$ cat config.mk
export PLATFORM = asap7
export DESIGN_NAME = dcache_write_ctrl
export DESIGN_NICKNAME = d
export VERILOG_FILES = /design/src/rtl/dcache_write_ctrl.sv
export SDC_FILE = /design/constraint.sdc
export NUM_CORES = 1
export LEC_CHECK = 0
export BUFFER_PORTS_ARGS = -buffer_cell BUFx3_ASAP7_75t_R
export CAP_MARGIN = 15
export CORE_MARGIN = 1.5
export CORE_UTILIZATION = 30
export CORNER = TC
export CTS_CLUSTER_SIZE = 28
export DETAILED_ROUTE_END_ITERATION = 8
export PLACE_DENSITY_LB_ADDON = 0.15
export SLEW_MARGIN = 20
export SYNTH_ARGS = -nofsm -noshare
export SYNTH_HDL_FRONTEND = slang
export SYNTH_SLANG_ARGS = --single-unit
$ cat constraint.sdc
# times in ps, capacitances in fF
create_clock -name clk -period 830 [get_ports clk]
set_input_delay 249 -clock clk [delete_from_list [all_inputs] [get_ports clk]]
set_output_delay 249 -clock clk [all_outputs]
set_load 3 [all_outputs]
$ cat src/rtl/dcache_write_ctrl.sv
// Store-side controller for a direct-mapped, write-allocate, write-back data cache.
// It owns the line array, merges CPU byte stores, and runs the block write-back/fetch handshake.
module dcache_write_ctrl #(
    parameter int NUM_LINES = 8,
    parameter int TAG_W     = 3,
    localparam int IDX_W    = $clog2(NUM_LINES),
    localparam int ADDR_W   = TAG_W + IDX_W + 2
) (
    input  logic                   clk,
    input  logic                   reset,
    input  logic                   write,
    input  logic [ADDR_W-1:0]      address,
    input  logic [7:0]             writedata,
    output logic                   busywait,
    input  logic [IDX_W-1:0]       rd_index,
    output logic [31:0]            rd_block,
    output logic [TAG_W-1:0]       rd_tag,
    output logic                   rd_valid,
    output logic                   mem_read,
    output logic                   mem_write,
    output logic [TAG_W+IDX_W-1:0] mem_address,
    output logic [31:0]            mem_writedata,
    input  logic [31:0]            mem_readdata,
    input  logic                   mem_busywait
);

    typedef enum logic [1:0] {
        ST_IDLE      = 2'd0,
        ST_WRITEBACK = 2'd1,
        ST_FETCH     = 2'd2,
        ST_UPDATE    = 2'd3
    } state_t;

    state_t                   state_r, state_nxt_s;
    logic [31:0]              data_r [NUM_LINES];
    logic [TAG_W-1:0]         tag_r  [NUM_LINES];
    logic [NUM_LINES-1:0]     valid_r;
    logic [NUM_LINES-1:0]     dirty_r;
    logic [ADDR_W-1:0]        lat_addr_r;
    logic [7:0]               lat_data_r;
    logic                     req_first_r, req_first_nxt_s;
    logic                     mem_read_nxt_s, mem_write_nxt_s;
    logic [TAG_W+IDX_W-1:0]   mem_address_nxt_s;
    logic [31:0]              mem_writedata_nxt_s;

    logic [IDX_W-1:0]         cpu_idx_s, lat_idx_s;
    logic [TAG_W-1:0]         cpu_tag_s, lat_tag_s;
    logic                     hit_s;
    logic                     xfer_done_s;

    // Replace one byte lane of a block, keeping the other three lanes.
    function automatic logic [31:0] merge_byte(input logic [31:0] blk,
                                               input logic [1:0]  off,
                                               input logic [7:0]  b);
        logic [31:0] res;
        res = blk;
        res[{off, 3'b000} +: 8] = b;
        return res;
    endfunction

    assign cpu_idx_s = address[IDX_W+1:2];
    assign cpu_tag_s = address[ADDR_W-1:IDX_W+2];
    assign lat_idx_s = lat_addr_r[IDX_W+1:2];
    assign lat_tag_s = lat_addr_r[ADDR_W-1:IDX_W+2];
    assign hit_s     = valid_r[cpu_idx_s] && (tag_r[cpu_idx_s] == cpu_tag_s);

    // A transfer may only complete after its first request cycle.
    assign xfer_done_s = (mem_read || mem_write) && !req_first_r && !mem_busywait;

    assign rd_block = data_r[rd_index];
    assign rd_tag   = tag_r[rd_index];
    assign rd_valid = valid_r[rd_index];

    // CPU stall: misses and in-flight transactions stall, UPDATE lets the store retire.
    always_comb begin
        busywait = 1'b0;
        if (state_r == ST_UPDATE) begin
            busywait = 1'b0;
        end else begin
            busywait = write && ((state_r != ST_IDLE) || !hit_s);
        end
    end

    // Next state and next values of the registered memory request outputs.
    always_comb begin
        state_nxt_s         = state_r;
        mem_read_nxt_s      = mem_read;
        mem_write_nxt_s     = mem_write;
        mem_address_nxt_s   = mem_address;
        mem_writedata_nxt_s = mem_writedata;
        req_first_nxt_s     = 1'b0;
        case (state_r)
            ST_IDLE: begin
                if (write && !hit_s) begin
                    req_first_nxt_s = 1'b1;
                    if (valid_r[cpu_idx_s] && dirty_r[cpu_idx_s]) begin
                        state_nxt_s         = ST_WRITEBACK;
                        mem_write_nxt_s     = 1'b1;
                        mem_address_nxt_s   = {tag_r[cpu_idx_s], cpu_idx_s};
                        mem_writedata_nxt_s = data_r[cpu_idx_s];
                    end else begin
                        state_nxt_s       = ST_FETCH;
                        mem_read_nxt_s    = 1'b1;
                        mem_address_nxt_s = {cpu_tag_s, cpu_idx_s};
                    end
                end else begin
                    state_nxt_s = ST_IDLE;
                end
            end
            ST_WRITEBACK: begin
                if (xfer_done_s) begin
                    state_nxt_s       = ST_FETCH;
                    mem_write_nxt_s   = 1'b0;
                    mem_read_nxt_s    = 1'b1;
                    mem_address_nxt_s = {lat_tag_s, lat_idx_s};
                    req_first_nxt_s   = 1'b1;
                end else begin
                    state_nxt_s = ST_WRITEBACK;
                end
            end
            ST_FETCH: begin
                if (xfer_done_s) begin
                    state_nxt_s    = ST_UPDATE;
                    mem_read_nxt_s = 1'b0;
                end else begin
                    state_nxt_s = ST_FETCH;
                end
            end
            ST_UPDATE: begin
                state_nxt_s = ST_IDLE;
            end
            default: begin
                state_nxt_s     = ST_IDLE;
                mem_read_nxt_s  = 1'b0;
                mem_write_nxt_s = 1'b0;
            end
        endcase
    end

    // State register and registered memory request outputs.
    always_ff @(posedge clk) begin
        if (reset) begin
            state_r       <= ST_IDLE;
            req_first_r   <= 1'b0;
            mem_read      <= 1'b0;
            mem_write     <= 1'b0;
            mem_address   <= '0;
            mem_writedata <= 32'h0000_0000;
        end else begin
            state_r       <= state_nxt_s;
            req_first_r   <= req_first_nxt_s;
            mem_read      <= mem_read_nxt_s;
            mem_write     <= mem_write_nxt_s;
            mem_address   <= mem_address_nxt_s;
            mem_writedata <= mem_writedata_nxt_s;
        end
    end

    // Line array updates and capture of the missing store.
    always_ff @(posedge clk) begin
        if (reset) begin
            for (int i = 0; i < NUM_LINES; i++) begin
                data_r[i] <= 32'h0000_0000;
                tag_r[i]  <= '0;
            end
            valid_r    <= '0;
            dirty_r    <= '0;
            lat_addr_r <= '0;
            lat_data_r <= 8'h00;
        end else begin
            case (state_r)
                ST_IDLE: begin
                    if (write && hit_s) begin
                        data_r[cpu_idx_s]  <= merge_byte(data_r[cpu_idx_s], address[1:0], writedata);
                        dirty_r[cpu_idx_s] <= 1'b1;
                    end else if (write) begin
                        lat_addr_r <= address;
                        lat_data_r <= writedata;
                    end else begin
                        lat_addr_r <= lat_addr_r;
                    end
                end
                ST_FETCH: begin
                    if (xfer_done_s) begin
                        data_r[lat_idx_s]  <= mem_readdata;
                        tag_r[lat_idx_s]   <= lat_tag_s;
                        valid_r[lat_idx_s] <= 1'b1;
                        dirty_r[lat_idx_s] <= 1'b0;
                    end
                end
                ST_UPDATE: begin
                    data_r[lat_idx_s]  <= merge_byte(data_r[lat_idx_s], lat_addr_r[1:0], lat_data_r);
                    dirty_r[lat_idx_s] <= 1'b1;
                end
                default: begin
                    lat_addr_r <= lat_addr_r;
                end
            endcase
        end
    end

endmodule
; ---- After elaboration in Yosys (flattened, before gate mapping)
; Memories as Yosys holds them, arrays and structs flattened. A register that Yosys moved wholly into a read port is not among the register bits.
; Cells that the tools add are included.
[op_classes]
addsub = 2
magnitude_cmp = 5
eq_ne = 10
n_shift = 4
mux = 60
bitwise_logic = 7
reduce_logical = 29
[op_table]
columns = op, count
row1 = two-way mux 32 bit, 3
row2 = bitwise mux 32 bit, 2
row3 = OR reduction 32 bit, 2
row4 = "variable shift 8 x 7 -> 32 bit, first input constant", 2
row5 = variable part select 8 x 7 -> 32 bit, 2
row6 = two-way mux 1 bit, 30
row7 = OR 8 bit, 3
row8 = one-hot mux 8 bit (3 select lines), 1
row9 = two-way mux 3 bit, 6
row10 = two-way mux 6 bit, 3
row11 = two-way mux 8 bit, 2
row12 = negation 5 -> 7 bit, 2
row13 = "less-than comparator 3 x 4 -> 1 bit, second input constant", 3
row14 = "inequality test 2 bit, second input constant", 6
row15 = one-hot mux 6 bit (2 select lines), 1
row16 = AND reduction 3 bit, 4
row17 = binary-select mux 1 bit (select 3 bit), 3
row18 = logical AND 1 bit, 9
row19 = bitwise AND 8 bit, 1
row20 = inverter 8 bit, 1
row21 = one-hot mux 2 bit (4 select lines), 1
row22 = demux 1 bit (select 3 bit), 2
row23 = ">= comparator 3 x 1 -> 1 bit, second input constant", 2
row24 = two-way mux 2 bit, 3
row25 = other kinds (16), 23
[word_totals]
ff_bits = 75
mem_bits_rw = 280
output_inout_bits = 77
wordCells = 129
memories = 2
[mem_list]
columns = name, words, word_bits, read_ports, rd_clocked_by_memory_dff, wr, line_no
row1 = data_r, 8, 32, 3, 1, 8, 35  ; logic [31:0] data_r [NUM_LINES];
row2 = tag_r, 8, 3, 2, 0, 8, 36  ; logic [TAG_W-1:0] tag_r [NUM_LINES];

; ---- Longest topological paths before layout
; Gate-level depths: netlist (run 1).
[logic_depth]
word_depth = 11
depth_mapped = 14

; ---- Worst setup path after synthesis (run 1)
; OpenSTA, ideal clock, no wires.
[synth_timing]
path_kind = input port to output port
from = input address[2]
to = output busywait
arrival_time_ps = 512.7
setup_slack_ps = 68.3
path_stages = 10
path_buffers = 3
path_cell_list = BUFx6f -> BUFx12f -> NOR2x1 -> AO21x1 -> AO32x1 -> OR3x1 -> AO222x2 -> BUFx6f -> OR2x2 -> OA211x2
[synth_between]
elab_chain_cells = 7
word_cells_on_any_way = 9
cone_classes = 1 x eq/ne / 3 x mux / 4 x reduce/logical / 1 x memory
[synth_rtl]
columns = item, line_no
row1 = "start, declared", 12  ; input logic [ADDR_W-1:0] address,
row2 = memory (8 x 3 bit) / binary-select mux 1 bit (select 3 bit) (equally long branches), --
row3 = equality test 3 bit / two-way mux 1 bit (equally long branches), 65  ; assign hit_s = valid_r[cpu_idx_s] && (tag_r[cpu_idx_s] == cpu_tag_s);
row4 = logical AND 1 bit (*), 65
row5 = zero test 1 bit (*), 80  ; busywait = write && ((state_r != ST_IDLE) || !hit_s);
row6 = logical OR 1 bit (*), 80
row7 = logical AND 1 bit (*), 80
row8 = two-way mux 1 bit (*), 77  ; if (state_r == ST_UPDATE) begin
row9 = "end, declared", 14  ; output logic busywait,
; Mark *: on every way between the ends. The rest lies on a longest branch, timed or not. The select of a mux whose other input is x is not followed.

; ---- Worst setup path after layout (run 1)
; Same ends and word-level chain as after synthesis.

==> results of run 1 <==
## layer usage
metal / routed length, um / global-route usage / vias up / part of all wire
M7: 1 / 0 / - / 0.000071
M6: 1 / 0 / 2 / 0.000071
M5: 339 / 0.01857 / 6 / 0.024
M4: 1340 / 0.02502 / 288 / 0.096
M3: 6901 / 0.2364 / 2321 / 0.49
M2: 5410 / 0.2617 / 17910 / 0.39
M1: - / - / 10390 / -
## cells by family (layout without fill, tap and decap cells)
group,Yosys count,in the layout,synth area share
buffers and inverters,533,487,0.09415
AO/OA/AOI/OAI,1299,1299,0.4470
flip-flops,358,358,0.2883
AND/OR/NAND/NOR,693,693,0.1705
## layout make-up
| cell class | instances | area share |
|---|---|---|
| Clock buffer | 38 | 0.02562 |
| Multi-Input combinational cell | 1992 | 0.5899 |
| Tap cell | 321 | 0.02470 |
| Sequential cell | 358 | 0.2755 |
| Timing Repair Buffer | 217 | 0.05685 |
| Clock inverter | 4 | 0.0008463 |
| Inverter | 228 | 0.02658 |
## sequential cells by signal (all words and copies together) (netlist names), 2 cells and up, named ones only
register	flops
valid_r	8
dirty_r	8
state_r	2
lat_addr_r	8
mem_writedata	32
mem_address	6
data_r	256
lat_data_r	8
tag_r	24
## through the flow
| stage | instances | util | hold WS, ps | setup slack [ps] | total power, uW |
|---|---|---|---|---|---|
| floorplan | 2883 | - | 56.44 | 68.34 | 773.5 |
| global placement | 3113 | 0.3065 | 60.15 | 35.92 | 833.3 |
| detailed placement | 3113 | 0.3065 | 59.32 | 32.11 | 833.9 |
| CTS | 3155 | 0.3149 | 59.38 | 30.31 | 1269 |
| global route | 3158 | 0.3159 | 61.60 | 13.45 | 1297 |
| finish | 3158 | 0.3159 | 60.15 | 28.74 | 1273 |
## worst paths after layout
path	endpoint	slack (ps)	cells after the start
worst max-delay path	busywait	29	10
worst min-delay path	valid_r[2]	60	1
worst max register to register	data_r[3][10]	236	9
worst min register to register	valid_r[2]	60	1
## worst reg2reg max path: stages (launching register included)
cell and delay [ps]:
DFFHQNx2 128, INVx4 120, BUFx3 88, NAND2x1 30
OA211x2 39, OR4x1 38, AO21x1 21, OA211x2 36
AOI21x1 43, AOI211x1 37
## report_power, final
group          switching, uW  internal, uW
clock                    205           245
sequential              21.5           528
combinational            171           102
total                    398           875
## placed cells by master (no fill, tap or decap), types with 48 or more instances in the layout
| master | synthesis | layout |
|---|---|---|
| INVx1 | 227 | 223 |
| OAI21x1 | 48 | 48 |
| AO21x1 | 150 | 150 |
| OA211x2 | 363 | 363 |
| OA22x2 | 74 | 74 |
| BUFx3 | 13 | 188 |
| DFFHQNx1 | 358 | 356 |
| NOR2x1 | 86 | 86 |
| OR3x1 | 127 | 127 |
| AOI211x1 | 255 | 255 |
| OA21x2 | 321 | 321 |
| NAND2x1 | 337 | 337 |
==> out/metrics.cfg, run 1 <==
[timing]
rsz0062_at_grt = false
worst_slew_pin_slew_ps = 251.2
setup_tns_ps = 0
drv_slew = 0
slew_headroom = 0.2151
max_freq_mhz = 1248
min_period_ps = 801.3
worst_clock_skew_ps = 10.56
period_share = 0.9654
hold_viol = 0
setup_viol = 0

[placed_design]
dp_hpwl_um = 8680
gp_congestion = 0.5883
postPlaceCellArea_um2 = 367.8
port_buffers = 131

[grt]
grt_pass1_wl_um = 18990
grt.overflow.total = 0
grt_max_degree = 106
grt_use_total = 0.1123
grt_pass1_vias = 25830

[layout]
n_antenna_cell = 0
drive_above_1_share = 0.3881
syn_to_final_growth_pct = 4.683
final_cell_area_um2 = 379.0
multi_input_area_um2 = 223.6
nets = 2876
seq_area_um2 = 104.4
nFillCells = 5572

[floorplan]
core_area_um2 = 1200
die_h_um = 37.74
num_io_pins = 132
initial_core_util = 0.3017
fp.dieW_um = 37.74
dieArea_um2 = 1424
rows = 128

[synthesis]
syn_area_um2 = 362.1
synth_seq_cells = 358
synth_largest_area_cell = DFFHQNx1
async_flop_share = 0
syn-instance-count = 2883
synth.top_cells.by_area = DFFHQNx1 (29%), AOI211x1 (12%), OA211x2 (12%)
syn_avg_cell_area_um2 = 0.1256
synthFlopType = DFFHQNx1
yosysTopAreaCellShare = 0.2883
synth.most_common_cell = OA211x2
synth-seq-area-share = 0.2883
synth_common_cells = OA211x2 (363), DFFHQNx1 (358), NAND2x1 (337)
yosysWarnings = 1
ys_types = 36
synth_nets = 2938

[pwr]
leakage_uw = 0.3579
power.density_nw_per_um2 = 3359
vdd_drop_max_v = 0.001464

[route]
postRouteAntennaNets = 0
routed_wl_um = 14000
via_per_inst = 9.790
drt_iter0_markers = 681
route.detailed.drc = 0
vias = 30920
wl_per_cell_um = 4.432
drt_first_pass_iters = 4

[setup_path]
crit_top_cell = BUFx3
crit_arrival_ps = 552
critPathKind = in2out
end_kind = output pin
path_cells = BUFx3 -> INVx1 -> BUFx3 -> AND2x2 -> AOI211x1 -> NAND2x1 -> INVx1 -> OR2x2 -> OA211x2 -> BUFx3
cpPeakStageDelay_ps = 41
crit_required_ps = 581
critPathLaunch = address[2]
crit_slowest_cell = BUFx3
cp.buffers_inverters = 5
path_delay_family = buffers and inverters
path_max_fanout = 26
worstSetupStartpointType = input pin

[clocking]
cts_root_buf = BUFx8
cts_tree = built
cts_setup_buffers = 0
ctsHoldBuffers = 0
cts_max_level = 1
cts.clk_slew.worst_paths_ps = 15
cts_made_buffers = 24
clk_latency_ps = 102
post_cts_resize_count = 0
cts_sinks = 358
clk_path_buf_depth = 3

[outcome]
status = complete, no violations

[worst_hold_path]
hold_class = reg2reg
worstHoldStart = valid_r[2]

[flow_run]
cap_violations = 0

Note: power is estimated with default switching activity, not from simulation.
==> run 2, diff against run 1 <==
--- a/config.mk
+++ b/config.mk
@@ -7,6 +7,8 @@
 export LEC_CHECK = 0
 export BUFFER_PORTS_ARGS = -buffer_cell BUFx3_ASAP7_75t_R
 export CAP_MARGIN = 15
+export CELL_PAD_IN_SITES_DETAIL_PLACEMENT = 2
+export CELL_PAD_IN_SITES_GLOBAL_PLACEMENT = 2
 export CORE_MARGIN = 1.5
 export CORE_UTILIZATION = 30
 export CORNER = TC
==> run 2 against run 1 <==
Register-to-register slack improved by 3 ps. Design area rose by 0.35%. Sequential power about the same. Wire length up 9.9%. Setup slack better by 5.7 ps. Worst hold slack better by 2.4 ps. Critical path type unchanged. Largest cell class unchanged. Global-route usage is 1.1 points higher. Clock power increased by 9.6%.
==> out/metrics.cfg, run 2 (synthesis gave the netlist of run 1 again) <==
[pwr]
leakage_uw = 0.3594  ; +0.41%
power.share.combinational = 0.211  ; -0.004
vdd_drop_max_v = 0.001628  ; +11%
internal_power_uw = 909.3  ; +3.9%
clockPowerShare = 0.373  ; +0.020
power_uw = 1321  ; +3.8%
p_sw_uw = 411.5  ; +3.5%
pwr-share-seq = 0.416  ; -0.016
sw_frac_of_total = 0.3115  ; -0.0008608
power.density_nw_per_um2 = 3474  ; +3.4%

[clocking]
ctsHoldBuffers = 0  ; unchanged
cts_tree = built
cts.clk_slew.worst_paths_ps = 17  ; about the same
cts_root_buf = BUFx8
cts_sinks = 358  ; unchanged
clk_latency_ps = 101  ; about the same
cts_max_level = 1  ; unchanged
clk_path_buf_depth = 3  ; unchanged
cts_setup_buffers = 0  ; unchanged
cts_made_buffers = 25  ; +4.2%
post_cts_resize_count = 0  ; unchanged

[timing]
setup_tns_ps = 0  ; unchanged
hold_viol = 0  ; unchanged
rsz0062_at_grt = false
drv_slew = 0  ; unchanged
setup_viol = 0  ; unchanged
hold_ws_ps = 62.52  ; +2.377 ps
worst_clock_skew_ps = 10.59  ; +0.03130 ps
min_period_ps = 795.6  ; -5.651 ps
max_freq_mhz = 1257  ; +0.71%
period_share = 0.9586  ; -0.006808
slew_headroom = 0.2082  ; -0.006927
worst_slew_pin_slew_ps = 253.4  ; +2.217 ps

[grt]
use_m3 = 0.2567  ; +0.02033
m2_usage = 0.2976  ; +0.03591
grt_use_total = 0.1232  ; +0.01095
grtUsagem4 = 0.02345  ; -0.001572
grt_pass1_wl_um = 20670  ; +8.9%
grt_max_degree = 83  ; -22%
grt.overflow.total = 0  ; unchanged
grt_pass1_vias = 27450  ; +6.3%
top_usage_layer = M2

[route]
route.m3.wl_um = 7497  ; +8.6%
drt_first_pass_iters = 4  ; unchanged
drt_iter0_markers = 583  ; -14%
wl_per_cell_um = 4.862  ; +9.7%
route.m4.wl_um = 1168  ; -13%
routed_wl_um = 15380  ; +9.9%
drt-m2-wl_um = 6379  ; +18%
via_per_inst = 9.936  ; +1.5%
vias = 31440  ; +1.7%
route.detailed.drc = 0  ; unchanged
postRouteAntennaNets = 0  ; unchanged

[flow_run]
cap_violations = 0  ; unchanged

[setup_path]
worstSetupStartpointType = input pin
cp.depth = 10  ; unchanged
path_max_fanout = 23  ; -12%
path_cells = BUFx3 -> BUFx6f -> NAND2x1 -> OA211x2 -> NOR2x1 -> AO21x1 -> AO222x2 -> OR2x2 -> OA211x2 -> BUFx3
path_delay_family = compound AO/OA/AOI/OAI gates
cp.buffers_inverters = 3  ; -2
r2r_cells = 8  ; -1
r2r-start = state_r[1]
critPathLaunch = address[2]
crit_end = busywait
cpPeakStageDelay_ps = 43  ; +2 ps
r2r_slack_ps = 239  ; +3 ps
crit_arrival_ps = 547  ; -6 ps
crit_required_ps = 581  ; about the same
critPathKind = in2out
crit_slowest_cell = AO222x2
worst_r2r_endpoint = data_r[6][6]
end_kind = output pin

[placed_design]
port_buffers = 131  ; unchanged
gp_congestion = 0.5937  ; +0.92%
dp_hpwl_um = 9483  ; +9.2%

[floorplan]
core_area_um2 = 1200  ; unchanged
die_h_um = 37.74  ; unchanged
dieArea_um2 = 1424  ; unchanged
rows = 128  ; unchanged
initial_core_util = 0.3017  ; unchanged
num_io_pins = 132  ; unchanged
fp.dieW_um = 37.74  ; unchanged

[layout]
syn_to_final_growth_pct = 5.050
layout_commonest_cell = OA211x2
n_antenna_cell = 0  ; unchanged
top_register = data_r
nets = 2881  ; +0.17%
top_regs = data_r: 256 flops, mem_writedata: 32 flops, tag_r: 24 flops
largest_reg_flops = 256  ; unchanged
drive_above_1_share = 0.3894  ; +0.001291
final_cell_mix = OA211x2 (363), DFFHQNx1 (356), NAND2x1 (337)

[outcome]
status = complete, no violations

[worst_hold_path]
hold_class = reg2reg

[run 2: cell types whose count changed in the layout (fill, tap and decap cells not counted), moves of 2 or more]
cell / previous run / this run
BUFx2: 2 / 4
BUFx24: 2 / 6
BUFx3: 188 / 199
BUFx6f: 21 / 14
BUFx4f: 3 / 1
BUFx10: 11 / 6
[run 2: worst reg2reg max path, stage by stage (launching register included)]
cell and delay, ps:
DFFHQNx1 120, INVx1 48, OA211x2 90, AND2x2 45, AO21x1 30, NAND2x1 100
NOR2x1 42, BUFx3 57, OA211x2 50
[run 2: worst min-delay path by stage]
stage / from / to / slack [ps] / cells after the start
final: valid_r[2] / valid_r[2] / 63 / 1
after global routing: valid_r[5] / valid_r[5] / 63 / 1
after CTS: valid_r[2] / valid_r[2] / 62 / 1
after detailed placement: valid_r[2] / valid_r[2] / 62 / 1
after global placement: valid_r[2] / valid_r[2] / 62 / 1
after floorplan: valid_r[2] / valid_r[2] / 56 / 1
[run 2: final cells by class]
class	instances	area [um2]
Fill cell	6373	819.6
Multi-Input combinational cell	1992	223.6
Sequential cell	358	104.4
Timing Repair Buffer	221	21.37
Clock buffer	38	10.79
Inverter	228	10.07
Tap cell	321	9.360
Clock inverter	6	0.7436
[run 2: power groups by stage]
stage	logic [uW]	registers [uW]	clock network, uW
2_1_floorplan	222	552	0
3_3_place_gp	272	567	0
3_5_place_dp	274	567	0
4_1_cts	275	550	497
5_1_grt	287	549	512
6_report	279	549	493
[run 2: per-stage QoR]
step	worst slack (ps)	util	instance area, um2	std cells
floorplan	68.34	-	362.1	2883
global placement	37.11	0.3068	368.2	3118
detailed placement	34.22	0.3068	368.2	3118
CTS	34.28	0.3164	379.7	3162
global route	22.87	0.3170	380.3	3164
finish	34.39	0.3170	380.3	3164
[run 2: routing by layer]
layer,vias up,part of all wire
M7,-,0
M6,0,0
M5,2,0.022
M4,241,0.076
M3,1897,0.49
M2,18900,0.41
M1,10400,-
==> run 3, diff against run 2 <==
==> constraint.sdc (replaced) <==
# times in ps, capacitances in fF
create_clock -name clk -period 850 [get_ports clk]
set_input_delay 255 -clock clk [delete_from_list [all_inputs] [get_ports clk]]
set_output_delay 255 -clock clk [all_outputs]
set_load 3 [all_outputs]
==> run 3 against run 2 <==
Clock-buffer cell count down 1. Sequential power is 3% lower. Via count shrank 0.51%. Critical path depth unchanged. Total power down 2.7%. Combinational power decreased by 1%. Global-route usage is essentially flat. Register-to-register slack improved by 11 ps. Setup slack worse by 5.7 ps. Critical endpoint unchanged. Largest cell class unchanged.
==> out/metrics.cfg, run 3 (synthesis gave the netlist of run 1 again) <==
[layout]
nets = 2879  ; -0.069%
top_regs = data_r: 256 flops, mem_writedata: 32 flops, tag_r: 24 flops
drive_above_1_share = 0.3887  ; -0.0006450
largest_reg_flops = 256  ; unchanged
final_cell_area_um2 = 380.5  ; about the same
top_register = data_r
final_cell_mix = OA211x2 (363), DFFHQNx1 (356), NAND2x1 (337)
n_antenna_cell = 0  ; unchanged
nFillCells = 6468  ; +1.5%
syn_to_final_growth_pct = 5.098  ; about the same
layout_commonest_cell = OA211x2

[clocking]
clk_path_buf_depth = 3  ; unchanged
cts_setup_buffers = 0  ; unchanged
ctsHoldBuffers = 0  ; unchanged
cts_root_buf = BUFx8
cts_sinks = 358  ; unchanged
cts_made_buffers = 24  ; -4.0%
cts.clk_slew.worst_paths_ps = 17  ; about the same
post_cts_resize_count = 0  ; unchanged
cts_tree = built
clk_latency_ps = 103  ; +2 ps
cts_max_level = 1  ; unchanged

[setup_path]
r2r_slack_ps = 250  ; +11 ps
crit_required_ps = 595  ; +14 ps
critPathKind = in2out
path_max_fanout = 26  ; +13%
worst_r2r_endpoint = data_r[6][6]
worstSetupStartpointType = input pin
crit_arrival_ps = 566  ; +20 ps
r2r-start = state_r[1]
r2r_cells = 8  ; unchanged
end_kind = output pin

[grt]
grt_pass1_vias = 27440  ; -0.058%
grt.overflow.total = 0  ; unchanged
grt_pass1_wl_um = 20670  ; about the same
grt_use_total = 0.1230  ; -0.0002381
grt_max_degree = 144  ; +73%

[placed_design]
port_buffers = 131  ; unchanged
pre_cts_slack_ps = 28.12  ; -6.105 ps
gp_congestion = 0.5775  ; -2.7%
postPlaceCellArea_um2 = 367.9  ; about the same
dp_hpwl_um = 9536  ; +0.55%

[route]
postRouteAntennaNets = 0  ; unchanged
wl_per_cell_um = 4.839  ; -0.48%
drt_iter0_markers = 608  ; +4.3%
routed_wl_um = 15300  ; -0.57%
route.detailed.drc = 0  ; unchanged
vias = 31280  ; -0.51%
via_per_inst = 9.894  ; -0.42%
drt_first_pass_iters = 4  ; unchanged

[timing]
min_period_ps = 821.4
drv_slew = 0  ; unchanged
rsz0062_at_grt = false
hold_viol = 0  ; unchanged
setup_viol = 0  ; unchanged
period_share = 0.9663
worst_slack_ps = 28.65  ; -5.741 ps
max_freq_mhz = 1218
slew_headroom = 0.2229  ; +0.01473
setup_tns_ps = 0  ; unchanged
worst_clock_skew_ps = 13.80  ; +3.208 ps
worst_slew_pin_slew_ps = 248.7  ; -4.714 ps

[pwr]
power_uw = 1285  ; -2.7%
leakage_uw = 0.3610  ; +0.44%
vdd_drop_max_v = 0.001763  ; +8.3%
power.density_nw_per_um2 = 3378  ; -2.7%

[worst_hold_path]
worstHoldStart = valid_r[2]
hold_class = reg2reg
holdPathEnd = valid_r[2]
whs_path_depth = 1  ; unchanged

[outcome]
status = complete, no violations

[flow_run]
cap_violations = 0  ; unchanged

[floorplan]
core_area_um2 = 1200  ; unchanged
dieArea_um2 = 1424  ; unchanged
fp.dieW_um = 37.74  ; unchanged
rows = 128  ; unchanged
num_io_pins = 132  ; unchanged
die_h_um = 37.74  ; unchanged
initial_core_util = 0.3017  ; unchanged

## run 3: power breakdown
group / internal, uW / total, uW / switching, uW
clock network: 273 / 477 / 204
registers: 515 / 534 / 18.8
logic: 100 / 275 / 174
total: 888 / 1290 / 397
## run 3: how the worst max path moves through the flow
stage | startpoint | to | cells after the start
3_3_place_gp | address[2] | busywait | 10
3_5_place_dp | address[2] | busywait | 10
5_1_grt | address[2] | busywait | 10
4_1_cts | address[2] | busywait | 10
6_report | address[2] | busywait | 10
2_1_floorplan | address[2] | busywait | 10
## run 3: area by class of cell
| type | count | area (um2) | share of cell area |
|---|---|---|---|
| sequential | 358 | 104.4 | 0.2744 |
| inverter | 228 | 10.07 | 0.02648 |
| timing repair buffer | 220 | 21.87 | 0.05747 |
| tap | 321 | 9.360 | 0.02460 |
| clock inverter | 5 | 0.3645 | 0.0009579 |
| multi-input combinational | 1992 | 223.6 | 0.5876 |
| clock buffer | 37 | 10.85 | 0.02851 |
## run 3: worst max-delay path, stage by stage
cell and delay (ps):
BUFx3 41, BUFx3 52, NOR2x1 30, OA211x2 46, AOI211x1 20, NAND2x1 14, INVx1 21, OR2x2 31
OA211x2 28, BUFx3 21
## run 3: metal layers
metal	wire length, um	vias up	GRT usage	part of all wire
M7	0	-	0	0
M6	0	0	0	0
M5	302	0	0.01484	0.020
M4	1126	224	0.02273	0.074
M3	7494	1841	0.2570	0.49
M2	6372	18820	0.2982	0.42
M1	-	10390	-	-
## run 3: per-stage QoR
step	cells	hold slack, ps	utilization
2_1_floorplan	2883	56.44	-
3_3_place_gp	3115	60.62	0.3065
3_5_place_dp	3115	61.63	0.3065
4_1_cts	3157	61.97	0.3159
5_1_grt	3161	63.60	0.3171
6_report	3161	61.79	0.3171
